--- config.mk ---
export PLATFORM = asap7
export DESIGN_NAME = ajc_nbit_pattern_const_unit_v
export DESIGN_NICKNAME = d
export VERILOG_FILES = /design/src/rtl/ajc_nbit_pattern_const_unit_v.sv
export SDC_FILE = /design/constraint.sdc
export NUM_CORES = 1
export LEC_CHECK = 0
export ABC_AREA = 1
export CAP_MARGIN = 20
export CORE_MARGIN = 0.5
export CORE_UTILIZATION = 35
export CORNER = BC
export DETAILED_ROUTE_END_ITERATION = 10
export DONT_BUFFER_PORTS = 1
export GPL_TIMING_DRIVEN = 0
export PLACE_DENSITY = 0.5
export SLEW_MARGIN = 20
export SYNTH_ARGS = -nofsm -noshare
export SYNTH_HDL_FRONTEND = slang
export SYNTH_SLANG_ARGS = --single-unit
--- constraint.sdc ---
# times in ps, capacitances in fF
create_clock -name Clock -period 246 [get_ports Clock]
set_input_delay 12.3 -clock Clock [delete_from_list [all_inputs] [get_ports Clock]]
set_output_delay 12.3 -clock Clock [all_outputs]
set_load 0.5 [all_outputs]
--- src/rtl/ajc_nbit_pattern_const_unit_v.sv ---
// ajc_nbit_pattern_const_unit_v
// Registered WIDTH-bit constant/pattern source for the ALU result mux.
// Fixed patterns, a loadable user constant and three steppable generators
// (walking one, up-counter, Galois LFSR) feed a single output register
// with {C,N,V,Z} flags and a one-cycle valid qualifier.
module ajc_nbit_pattern_const_unit_v #(
   parameter int               WIDTH = 8,
   parameter logic [WIDTH-1:0] SEED  = WIDTH'(8'h01),
   parameter logic [WIDTH-1:0] TAPS  = WIDTH'(8'hB8)
) (
   input  logic             Clock,
   input  logic             Resetn,
   input  logic             Enable,
   input  logic [2:0]       Func_Sel,
   input  logic             Step,
   input  logic             Load_En,
   input  logic [WIDTH-1:0] Load_Data,
   output logic [WIDTH-1:0] Const_Result,
   output logic [3:0]       Const_CNVZ,
   output logic             Const_Valid
);

   localparam logic [2:0] SEL_ONES  = 3'b000;
   localparam logic [2:0] SEL_ALT_A = 3'b001;
   localparam logic [2:0] SEL_ALT_5 = 3'b010;
   localparam logic [2:0] SEL_ZEROS = 3'b011;
   localparam logic [2:0] SEL_USER  = 3'b100;
   localparam logic [2:0] SEL_WALK  = 3'b101;
   localparam logic [2:0] SEL_COUNT = 3'b110;
   localparam logic [2:0] SEL_LFSR  = 3'b111;

   logic [WIDTH-1:0] user_reg;
   logic [WIDTH-1:0] walk_reg;
   logic [WIDTH-1:0] count_reg;
   logic [WIDTH-1:0] lfsr_reg;

   logic [WIDTH-1:0] pat_alt;
   logic             step_walk;
   logic             step_count;
   logic             step_lfsr;
   logic [WIDTH-1:0] walk_next;
   logic [WIDTH-1:0] count_next;
   logic [WIDTH-1:0] lfsr_next;
   logic [WIDTH-1:0] result_next;
   logic             carry_next;

   // Alternating pattern with the MSB set (1010...); its inverse is 0101...
   always_comb begin
      pat_alt = '0;
      for (int i = 0; i < WIDTH; i++) begin
         if (((WIDTH - 1 - i) % 2) == 0) pat_alt[i] = 1'b1;
      end
   end

   // Generator step qualifiers and their next-state values.
   always_comb begin
      step_walk  = Enable && Step && (Func_Sel == SEL_WALK);
      step_count = Enable && Step && (Func_Sel == SEL_COUNT);
      step_lfsr  = Enable && Step && (Func_Sel == SEL_LFSR);

      walk_next  = step_walk  ? {walk_reg[WIDTH-2:0], walk_reg[WIDTH-1]} : walk_reg;
      count_next = step_count ? count_reg + 1'b1 : count_reg;

      lfsr_next = lfsr_reg;
      if (step_lfsr) begin
         if (lfsr_reg == '0) lfsr_next = SEED;  // recover from lock-up state
         else                lfsr_next = (lfsr_reg >> 1) ^ (lfsr_reg[0] ? TAPS : '0);
      end

      carry_next = step_count && (count_reg == '1);
   end

   // Output select; generator modes present the post-step value.
   always_comb begin
      result_next = '0;
      unique case (Func_Sel)
         SEL_ONES:  result_next = '1;
         SEL_ALT_A: result_next = pat_alt;
         SEL_ALT_5: result_next = ~pat_alt;
         SEL_ZEROS: result_next = '0;
         SEL_USER:  result_next = Load_En ? Load_Data : user_reg;
         SEL_WALK:  result_next = walk_next;
         SEL_COUNT: result_next = count_next;
         SEL_LFSR:  result_next = lfsr_next;
         default:   result_next = '0;
      endcase
   end

   // User constant loads independently of Enable.
   always_ff @(posedge Clock or negedge Resetn) begin
      if (!Resetn)      user_reg <= '0;
      else if (Load_En) user_reg <= Load_Data;
   end

   // Generator registers; next values already hold when not stepping.
   always_ff @(posedge Clock or negedge Resetn) begin
      if (!Resetn) begin
         walk_reg  <= WIDTH'(1);
         count_reg <= '0;
         lfsr_reg  <= SEED;
      end else begin
         walk_reg  <= walk_next;
         count_reg <= count_next;
         lfsr_reg  <= lfsr_next;
      end
   end

   // Output register: result and flags update together under Enable.
   always_ff @(posedge Clock or negedge Resetn) begin
      if (!Resetn) begin
         Const_Result <= '0;
         Const_CNVZ   <= 4'b0000;
         Const_Valid  <= 1'b0;
      end else if (Enable) begin
         Const_Result <= result_next;
         Const_CNVZ   <= {carry_next, result_next[WIDTH-1], 1'b0, ~|result_next};
         Const_Valid  <= 1'b1;
      end else begin
         Const_Valid  <= 1'b0;
      end
   end

endmodule

==> results of run 1 <==
[through the flow]
stage	setup slack (ps)	area, sq um	instances	hold WS (ps)	util [%]
after CTS	32.93	46.52	437	2.884	41.96
after global placement	38.41	43.43	397	-3.408	39.17
after detailed placement	37.55	43.43	397	-3.441	39.17
after global routing	22.71	46.52	437	2.916	41.96
final	32.28	46.52	437	3.666	41.96
after floorplan	51.18	41.16	319	-13.49	-
[Yosys cell counts, drive strengths merged]
library cell	instances
OR2	4
AOI211	1
AOI21	14
AO21	24
OAI21	23
TIELO	1
NAND2	38
OA21	3
DFFASRHQN	43
AND3	1
TIEHI	1
BUF	13
INV	35
XOR2	4
XNOR2	3
NAND3	16
AND2	13
NOR3	4
NOR2	36
[path summary, 6_finish.rpt]
kind	endpoint	cells after the start	slack (ps)
worst min-delay path	user_reg[0]	5	4
worst max-delay path	Const_CNVZ[0]	9	32
worst min register to register	walk_reg[6]	1	38
worst max register to register	Const_CNVZ[0]	9	32
max in group asynchronous	walk_reg[0]	2	184
min in group asynchronous	lfsr_reg[1]	2	7
[critical path, cell delays in order (launching register included)]
cell and delay (ps):
DFFASRHQNx1_ASAP7_75t_R 56, NOR2x1_ASAP7_75t_R 20, AND2x2_ASAP7_75t_R 25, INVx1_ASAP7_75t_R 16
NOR2x2_ASAP7_75t_R 13, NAND2x2_ASAP7_75t_R 13, XOR2x1_ASAP7_75t_R 20, AOI211x1_ASAP7_75t_R 21
NAND2x1_ASAP7_75t_R 17, OAI21x1_ASAP7_75t_R 7
[cell type report]
cell class	instances	area [sq um]	share of cell area (%)
clock buffer	7	0.6707	1.442
clock inverter	1	0.08748	0.1880
sequential	43	16.30	35.04
inverter	35	1.618	3.479
tie	44	1.925	4.137
timing repair buffer	32	2.333	5.014
tap	78	2.274	4.889
multi-input combinational	184	19.87	42.71
buffer	13	1.443	3.102
[power groups by stage]
| stage | Sequential [mW] | Clock, mW | Combinational, mW |
|---|---|---|---|
| after detailed placement | 0.362 | 0 | 0.278 |
| after global routing | 0.359 | 0.164 | 0.311 |
| final | 0.355 | 0.155 | 0.295 |
| after floorplan | 0.356 | 0 | 0.258 |
| after global placement | 0.361 | 0 | 0.277 |
| after CTS | 0.355 | 0.159 | 0.297 |
[metal layers]
layer | GRT usage (%) | share of wire [%]
M7 | 0 | 0
M6 | 0 | 0
M5 | 1.223 | 1.3
M4 | 1.569 | 5.5
M3 | 14.05 | 50
M2 | 16.21 | 43
[kinds of logic (layout without fill, tap and decap cells)]
logic type	count (synthesis)	after routing	share of synthesized area (%)
flip-flops	43	43	41.45
buffers and inverters	48	88	7.786
XOR/XNOR	7	7	2.892
AND/OR/NAND/NOR	112	112	30.11
other	2	44	0.2225
AO/OA/AOI/OAI	65	65	17.54
==> summary.md, run 1 <==
• tightest slew margin relative to the limit: 54.82%
• required time of the critical path: 284 ps
• Routed Wire Length: 697 um
• flip-flop and latch count after synthesis: 43
• library cell occupying the most area in the post-synthesis netlist: DFFASRHQNx1_ASAP7_75t_R
• Core Rows: 39
• Avg WL per Cell: 1.595 um
• overall power: 0.8043 mW
• number of buffers added for setup after CTS: 0
• arrival time of data at the critical path endpoint: 252 ps
• global-route usage over all layers: 6.774%
• antenna diode count: 0
• post-synth cell types: 28
• Total Neg Setup Slack: 0 ps
• status: finished, final reports clean
• Sw Pwr: 0.3080 mW
• detailed router's first-iteration violation count: 80
• Clk network pwr share: 19.2%
• share of synthesized area occupied by flip-flops and latches: 41.45%
• wire length of the first global-routing pass: 1.156 mm
• largest net degree at the start of global routing: 44
• largest cells by area after synthesis: DFFASRHQNx1_ASAP7_75t_R (41%), NOR2x1_ASAP7_75t_R (7.6%), NAND2x1_ASAP7_75t_R (6.9%)
• core box area: 110.9 sq um
• share of cells above drive strength 1: 25.07%
• Min-Delay Path Class: input port to register
• Power Dens Cells: 17290 nW/um^2
• amount of wire on M3 after detailed routing: 349 um
• most frequent cells in the layout: DFFASRHQNx1_ASAP7_75t_R (43), TIEHIx1_ASAP7_75t_R (43), BUFx2_ASAP7_75t_R (43)
• CP startpoint: count_reg[0]
• Tmin final: 213.7 ps
• Syn Std Cell Area: 39.32 sq um
• root buffer cell: BUFx2_ASAP7_75t_R
• Placer Congestion: 0.5316
• post_cts resized: 0
• Pre-Repair DR Iteration Count: 4
• number of pins with negative max-slew slack in the final report: 0
• routed vias/inst: 5.677
• wire length on M4: 38 um
• unrepaired setup endpoints after global routing: false
• CTS max path bufs: 2
• Tcrit/Tclk final: 86.88%
• DR DRC count: 0
• overall via count from detail_route: 2481
• critical register-to-register path startpoint: count_reg[0]
• CP Class: register to register
• share of total power in sequential cells: 44.1%
• clock transition at the registers of the reported paths: 32 ps
• number of instances in the synthesized netlist: 277
• initial core utilization: 35.46%
• Yosys top cell area share: 41.45%
• element type at the critical path start: register
• grt total ovfl: 0
• synthesized area per cell: 0.1420 sq um
• H-Tree Depth: 2
• synthesis-to-layout area growth: 18.32%
• Ys Warns: 1
• type of element capturing the critical path: register
• number of global-route vias before repair: 2448
• leak pwr: 22.32 nW
• overall die area: 134.5 sq um
• final clock skew: 3.898 ps
• max-capacitance violation count: 0
• Hold Fails Final Rpt: 0
• DIE WIDTH: 11.60 um
• Sw Share: 38.29%
• count of filler cells inserted in the layout: 593
• number of buffers added on ports: 0
• height of the die: 11.60 um
• part of the power in combinational logic: 36.7%
• Final Net Count: 374
• pin slew with the least headroom to its limit: 144.6 ps
• Antenna Nets Post-Route: 0
• launch instance of the worst min-delay path: Load_Data[0]
• Routed M2 length: 299 um
• IR drop worst, VDD: 4.692 mV
• crit path max fanout: 4
• total I/O pin count: 29
• clock insertion delay at the later pin of the skew report: 42 ps
• CTS tree: done
• cts bufs inserted: 5
• detailed placement HPWL: 525.8 um
• Peak Freq: 4.679 GHz
• number of buffers added to fix hold violations after cts: 32
• internal cell power: 0.4963 mW
• setup violation total in the final timing report: 0
• number of sinks handled by clock tree synthesis: 43
Note: power is estimated with default switching activity, not from simulation.
==> inputs of run 2 (changes only) <==
--- a/config.mk
+++ b/config.mk
@@ -13,6 +13,7 @@
 export DETAILED_ROUTE_END_ITERATION = 10
 export DONT_BUFFER_PORTS = 1
 export GPL_TIMING_DRIVEN = 0
+export MAX_ROUTING_LAYER = M5
 export PLACE_DENSITY = 0.5
 export SLEW_MARGIN = 20
 export SYNTH_ARGS = -nofsm -noshare
==> run 2 against run 1 <==
  * Non-clock buffer count unchanged
  * Power rose by 0.11%
  * Sequential share of layout area is the same
  * Clock power about the same
  * Maximum frequency fell by 0.15%
  * Global-route usage grew 2.0 points
  * Sequential cell count stayed put
  * Final cell count unchanged
  * Sequential power hardly changed
  * Setup slack worse by 0.32 ps
  * Combinational power about the same
  * Clock-buffer cell count stayed put
  * Largest cell class unchanged
==> summary.md, run 2 (synthesis results as in run 1) <==
• status: finished, final reports clean
• wire length of the first global-routing pass: 1.157 mm, about the same
• Sw Pwr: 0.3088 mW, +0.28%
• number of buffers added on ports: 0, unchanged
• count of filler cells inserted in the layout: 593, unchanged
• Tmin final: 214.0 ps, +0.3215 ps
• CTS max path bufs: 2, unchanged
• Routed M2 length: 298 um, -0.33%
• clock transition at the registers of the reported paths: 32 ps, about the same
• cts bufs inserted: 5, unchanged
• Tcrit/Tclk final: 87.01%, +0.13 points
• Placement Cell Area: 43.43 sq um, unchanged
• arrival time of data at the critical path endpoint: 253 ps, about the same
• Total Neg Setup Slack: 0 ps, unchanged
• number of pins with negative max-slew slack in the final report: 0, unchanged
• amount of wire on M3 after detailed routing: 349 um, unchanged
• clock insertion delay at the later pin of the skew report: 42 ps, about the same
• Core Rows: 39, unchanged
• Avg WL per Cell: 1.597 um, +0.14%
• Power Dens Cells: 17310 nW/um^2, +0.11%
• number of sinks handled by clock tree synthesis: 43, unchanged
• overall die area: 134.5 sq um, unchanged
• element type at the critical path start: register
• most frequent cells in the layout: DFFASRHQNx1_ASAP7_75t_R (43), TIEHIx1_ASAP7_75t_R (43), BUFx2_ASAP7_75t_R (43)
• tightest slew margin relative to the limit: 54.94%, +0.12 points
• total I/O pin count: 29, unchanged
• final clock skew: 4.165 ps, +0.2673 ps
• unrepaired setup endpoints after global routing: false
• number of global-route vias before repair: 2449, +0.041%
• Hold Fails Final Rpt: 0, unchanged
• crit path max fanout: 4, unchanged
• detailed router's first-iteration violation count: 79, -1.3%
• leak pwr: 22.32 nW, unchanged
• setup violation total in the final timing report: 0, unchanged
• post_cts resized: 0, unchanged
• IR drop worst, VDD: 4.711 mV, +0.40%
• CP Class: register to register
• Peak Freq: 4.672 GHz, -0.15%
• Final Net Count: 374, unchanged
• CTS tree: done
• final cell utilization of the core: 41.96%, unchanged
• share of total power in sequential cells: 44.1%, about the same
• wire length on M4: 40 um, +5.3%
• part of the power in combinational logic: 36.7%, about the same
• internal cell power: 0.4963 mW, about the same
• DR DRC count: 0, unchanged
• pin slew with the least headroom to its limit: 144.2 ps, -0.3790 ps
• post-route cell area: 46.52 sq um, unchanged
• height of the die: 11.60 um, unchanged
• Placer Congestion: 0.5702, +7.3%
• overall via count from detail_route: 2451, -1.2%
• DIE WIDTH: 11.60 um, unchanged
• Max stage delay on crit path: 56 ps, about the same
• Min-Delay Path Class: input port to register
• crit-path cells: NOR2x1 > AND2x2 > INVx1 > NOR2x2 > NAND2x2 > XOR2x1 > AOI211x1 > NAND2x1 > OAI21x1
• global-route usage over all layers: 8.819%, +2.0 points
• largest net degree at the start of global routing: 44, unchanged
• grt total ovfl: 0, unchanged
• Sw Share: 38.36%, +0.067 points
• share of cells above drive strength 1: 25.07%, unchanged
• antenna diode count: 0, unchanged
• Antenna Nets Post-Route: 0, unchanged
• cell at the slowest stage of the critical path: DFFASRHQNx1_ASAP7_75t_R
• type of element capturing the critical path: register
• Pre-Repair DR Iteration Count: 3, -1
• detailed placement HPWL: 525.8 um, unchanged
• routed vias/inst: 5.609, -1.2%
• required time of the critical path: 285 ps, about the same
• initial core utilization: 35.46%, unchanged
• core box area: 110.9 sq um, unchanged
• H-Tree Depth: 2, unchanged
• Routed Wire Length: 698 um, +0.14%
• number of buffers added for setup after CTS: 0, unchanged
• synthesis-to-layout area growth: 18.32%, unchanged
• root buffer cell: BUFx2_ASAP7_75t_R
• max-capacitance violation count: 0, unchanged
• Clk network pwr share: 19.3%, about the same
==> run 2: power by group through the flow <==
| stage | combinational (mW) | sequential [mW] | clock (mW) |
|---|---|---|---|
| 6_report | 0.295 | 0.355 | 0.155 |
| 2_1_floorplan | 0.258 | 0.356 | 0 |
| 3_5_place_dp | 0.278 | 0.362 | 0 |
| 4_1_cts | 0.297 | 0.355 | 0.159 |
| 5_1_grt | 0.311 | 0.359 | 0.164 |
| 3_3_place_gp | 0.277 | 0.361 | 0 |
==> run 2: through the flow <==
stage | std cells | hold slack, ps | setup WS, ps | power [mW]
after floorplan | 319 | -13.49 | 51.18 | 0.6141
after global placement | 397 | -3.379 | 38.34 | 0.6385
after detailed placement | 397 | -3.412 | 37.48 | 0.6398
after CTS | 437 | 2.878 | 32.86 | 0.8118
after global routing | 437 | 2.920 | 22.66 | 0.8347
final | 437 | 3.599 | 31.96 | 0.8052
==> run 2: worst max-delay path, delay by kind of cell, from the launching register on <==
| kind | cells | cell delay (ps) |
|---|---|---|
| AO/OA/AOI/OAI | 2 | 28 |
| XOR/XNOR | 1 | 20 |
| buffers and inverters | 1 | 16 |
| flip-flops | 1 | 56 |
| AND/OR/NAND/NOR | 5 | 88 |
==> run 2: path summary, 6_finish.rpt <==
check	start	endpoint	slack [ps]	cells past startpoint
max	count_reg[0]	Const_CNVZ[0]	32	9
min	Load_Data[0]	user_reg[0]	4	5
max reg2reg	count_reg[0]	Const_CNVZ[0]	32	9
max in group asynchronous	Resetn	walk_reg[0]	184	2
min in group asynchronous	Resetn	lfsr_reg[1]	7	2
min reg2reg	walk_reg[5]	walk_reg[6]	38	1
==> run 2: cell type report <==
type                       instances  area, sq um  share of cell area, %
inverter                          35        1.618                  3.479
tap                               78        2.274                  4.889
buffer                            13        1.443                  3.102
tie                               44        1.925                  4.137
multi-input combinational        184        19.87                  42.71
clock buffer                       7       0.6707                  1.442
sequential                        43        16.30                  35.04
timing repair buffer              32        2.333                  5.014
clock inverter                     1      0.08748                 0.1880
==> run 2: layer usage <==
metal | vias up | global-route usage (%) | part of all wire [%]
M7 | - | - | 0
M6 | 0 | - | 0
M5 | 0 | 1.284 | 1.4
M4 | 14 | 1.540 | 5.7
M3 | 89 | 14.00 | 50
M2 | 1365 | 16.24 | 43
M1 | 983 | - | -
==> run 2: what timing repair did <==
item	4_1_cts	5_1_grt
hold endpoints to repair	63	0
hold buffers	32	0
endpoints found under the setup margin	0	0
==> inputs of run 3 (changes only) <==
--- a/config.mk
+++ b/config.mk
@@ -5,11 +5,12 @@
 export SDC_FILE = /design/constraint.sdc
 export NUM_CORES = 1
 export LEC_CHECK = 0
-export ABC_AREA = 1
+export ABC_AREA = 0
 export CAP_MARGIN = 20
-export CORE_MARGIN = 0.5
+export CORE_MARGIN = 0.75
 export CORE_UTILIZATION = 35
 export CORNER = BC
+export CTS_BUF_LIST = BUFx4_ASAP7_75t_R BUFx8_ASAP7_75t_R BUFx16f_ASAP7_75t_R
 export DETAILED_ROUTE_END_ITERATION = 10
 export DONT_BUFFER_PORTS = 1
 export GPL_TIMING_DRIVEN = 0
==> run 3 against run 2 <==
  * Register-to-register slack lost 11 ps
  * Final cell count decreased by 3.0%
  * Core utilization rose by 0.50 points
  * Sequential share of layout area is 0.68 points higher
  * Power shrank 20%
  * Critical path type unchanged
  * Critical endpoint unchanged
==> summary.md, run 3 <==
• status: finished, final reports clean
• type of element capturing the critical path: register
• Max stage delay on crit path: 58 ps, +2 ps
• number of cells in the finished layout apart from fillers: 424, -3.0%
• Min-Delay Path Class: input port to register
• DIE WIDTH: 11.99 um, +3.4%
• CP Class: register to register
• tightest slew margin relative to the limit: 55.13%, +0.19 points
• Final Net Count: 363, -2.9%
• synthesized area per cell: 0.1443 sq um, +1.7%
• Reg2Reg Capture Point: Const_CNVZ[0]
• detailed router's first-iteration violation count: 61, -23%
• number of cells on the critical path: 6, -3
• number of instances in the synthesized netlist: 267, -3.6%
• Yosys top cell area share: 42.30%, +0.85 points
• Post-synth ARST share: 100.0%, unchanged
• clock transition at the registers of the reported paths: 23 ps, -9 ps
• required time of the critical path: 280 ps, -5 ps
• count of filler cells inserted in the layout: 584, -1.5%
• Register-to-Register Path Depth: 6, -3
• Pre-Repair DR Iteration Count: 3, unchanged
• post-route cell area: 45.64 sq um, -1.9%
• post-synth cell types: 38, +36%
• setup slack of the worst register-to-register path: 21 ps, -11 ps
• Placement Cell Area: 42.59 sq um, -1.9%
• IR drop worst, VDD: 5.188 mV, +10%
• root buffer cell: BUFx4_ASAP7_75t_R
• largest net degree at the start of global routing: 44, unchanged
• leading register cell type out of synthesis: DFFASRHQNx1_ASAP7_75t_R
• Critical path buffers and inverters: 0, -1
• grt total ovfl: 0, unchanged
• leak pwr: 23.66 nW, +6.0%
• CP startpoint: count_reg[0]
• routed vias/inst: 6.314, +13%
• setup violation total in the final timing report: 0, unchanged
• core box area: 107.5 sq um, -3.1%
• amount of wire on M3 after detailed routing: 387 um, +11%
• number of pins with negative max-slew slack in the final report: 0, unchanged
• wire length on M4: 37 um, -7.5%
• largest cells by area after synthesis: DFFASRHQNx1_ASAP7_75t_R (42%), AND3x1_ASAP7_75t_R (6.4%), NOR2x1_ASAP7_75t_R (4.8%)
• cell family contributing the most delay on the critical path: simple AND/OR/NAND/NOR gates
• total area of sequential cells: 16.30 sq um, unchanged
• share of synthesized area occupied by flip-flops and latches: 42.30%, +0.85 points
• initial core utilization: 35.85%, +0.39 points
• element type at the critical path start: register
• footprint of the multi-input gates: 19.74 sq um, -0.66%
• most frequent cell after synthesis: DFFASRHQNx1_ASAP7_75t_R
• wire length of the first global-routing pass: 1.292 mm, +12%
• Avg WL per Cell: 1.882 um, +18%
• total instance count after detailed placement: 385, -3.0%
• CTS max path bufs: 2, unchanged
• synthesis-to-layout area growth: 18.43%, about the same
• final cell utilization of the core: 42.46%, +0.50 points
• height of the die: 11.99 um, +3.4%
• share of cells above drive strength 1: 32.47%, +7.4 points
• critical register-to-register path startpoint: count_reg[0]
• H-Tree Depth: 2, unchanged
• Critical Path Sink: Const_CNVZ[0]
• cell at the slowest stage of the critical path: DFFASRHQNx1_ASAP7_75t_R
• Antenna Nets Post-Route: 0, unchanged
• top cells by instance count after synthesis: DFFASRHQNx1_ASAP7_75t_R (43), AND3x1_ASAP7_75t_R (28), INVx1_ASAP7_75t_R (25)
• Routed Wire Length: 798 um, +14%
• Total Neg Setup Slack: 0 ps, unchanged
• number of sinks handled by clock tree synthesis: 43, unchanged
• DR DRC count: 0, unchanged
• max-capacitance violation count: 0, unchanged
• Power Dens Cells: 14170 nW/um^2, -18%
• cts bufs inserted: 5, unchanged
• total I/O pin count: 29, unchanged
• Routed M2 length: 352 um, +18%
• global-route usage over all layers: 9.034%, +0.22 points
• Peak Freq: 4.447 GHz, -4.8%
• Core Rows: 38, -2.6%
• Syn Std Cell Area: 38.54 sq um, -2.0%
• detailed placement HPWL: 585.3 um, +11%
• unrepaired setup endpoints after global routing: false
• antenna diode count: 0, unchanged
• arrival time of data at the critical path endpoint: 259 ps, +6 ps
• overall via count from detail_route: 2677, +9.2%
• crit path max fanout: 7, +3
• number of global-route vias before repair: 2539, +3.7%
• most frequent cells in the layout: DFFASRHQNx1_ASAP7_75t_R (43), TIEHIx1_ASAP7_75t_R (43), BUFx2_ASAP7_75t_R (41)
• Hold Fails Final Rpt: 0, unchanged
• Tmin final: 224.9 ps, +10.85 ps
• overall die area: 143.8 sq um, +6.9%
• final clock skew: 3.723 ps, -0.4422 ps
• post-placement setup slack: 26.10 ps, -11.39 ps
• Placer Congestion: 0.6198, +8.7%
• instance count along the most critical hold path: 3, -2
• number of buffers added on ports: 0, unchanged
• worst setup slack after layout: 21.11 ps, -10.85 ps
• CTS tree: done
• clock insertion delay at the later pin of the skew report: 45 ps, +3 ps
• pin slew with the least headroom to its limit: 143.6 ps, -0.6094 ps
• Tcrit/Tclk final: 91.42%, +4.4 points
• crit-path cells: NOR2x1 > AND4x1 > XNOR2x1 > OA211x2 > AND5x2 > AO31x2
• flip-flop and latch count after synthesis: 43, unchanged
• highest metal layer used by the detailed router: M5
• Ys Warns: 1, unchanged
• library cell occupying the most area in the post-synthesis netlist: DFFASRHQNx1_ASAP7_75t_R
## run 3: cell types whose count changed after synthesis, sizes merged, moves of 9 or more
cell   change
NOR2      -15
OA21       +9
NAND3     -15
OAI21     -18
AO21      -13
NAND2     -22
INV       -10
AND3      +27
## run 3: stage by stage
step                      total power [mW]  hold WS, ps
after floorplan                     0.4554       -13.49
after global placement              0.4750       -1.107
after detailed placement            0.4754       -2.667
after CTS                           0.6509       0.2092
after global routing                0.6717       0.1904
final                               0.6464        1.544
## run 3: timing repair
action / 4_1_cts / 5_1_grt
hold endpoints to repair: 55 / 0
hold buffers: 31 / 0
gates resized for setup: 0 / 0
setup buffers: 0 / 0
## run 3: how the worst min path moves through the flow
stage | startpoint | to
floorplan | Resetn | lfsr_reg[0]
CTS | Step | count_reg[3]
global placement | Resetn | walk_reg[5]
global route | Step | count_reg[3]
detailed placement | Resetn | walk_reg[1]
finish | Step | lfsr_reg[6]
## run 3: area by class of cell
| class | count | share of cell area, % |
|---|---|---|
| Clock buffer | 5 | 1.118 |
| Clock inverter | 3 | 0.6070 |
| Tap cell | 76 | 4.856 |
| Sequential cell | 43 | 35.72 |
| Multi-Input combinational cell | 182 | 43.26 |
| Tie cell | 44 | 4.217 |
| Timing Repair Buffer | 31 | 4.952 |
| Inverter | 25 | 2.396 |
| Buffer | 15 | 2.875 |
## run 3: logic make-up (layout without fill, tap and decap cells)
kind of cell	after synthesis	after routing	share of synthesized area [%]
and+or+nand+nor	107	107	25.92
DFF	43	43	42.30
other	2	44	0.2270
buffers and inverters	40	79	6.243
xor gates and xnor gates	9	9	3.784
AOI/OAI and AO/OA	66	66	21.53
## run 3: report_power, final
part | internal [mW] | leakage (nW) | switching (mW)
clock network | 0.0577 | 0.593 | 0.102
logic | 0.0924 | 17.8 | 0.0962
registers | 0.263 | 5.22 | 0.0350
total | 0.413 | 23.7 | 0.233
## run 3: worst register-to-register path, stage delays in order (launching register included)
cell,delay (ps)
DFFASRHQNx1_ASAP7_75t_R,58
NOR2x1_ASAP7_75t_R,32
AND4x1_ASAP7_75t_R,35
XNOR2x1_ASAP7_75t_R,19
OA211x2_ASAP7_75t_R,25
AND5x2_ASAP7_75t_R,29
AO31x2_ASAP7_75t_R,16
## run 3: routing by layer
metal / vias up / track usage [%]
M4: 16 / 1.821
M7: - / -
M2: 1542 / 17.04
M6: 0 / -
M5: 0 / 1.885
M3: 91 / 13.25
M1: 1028 / -
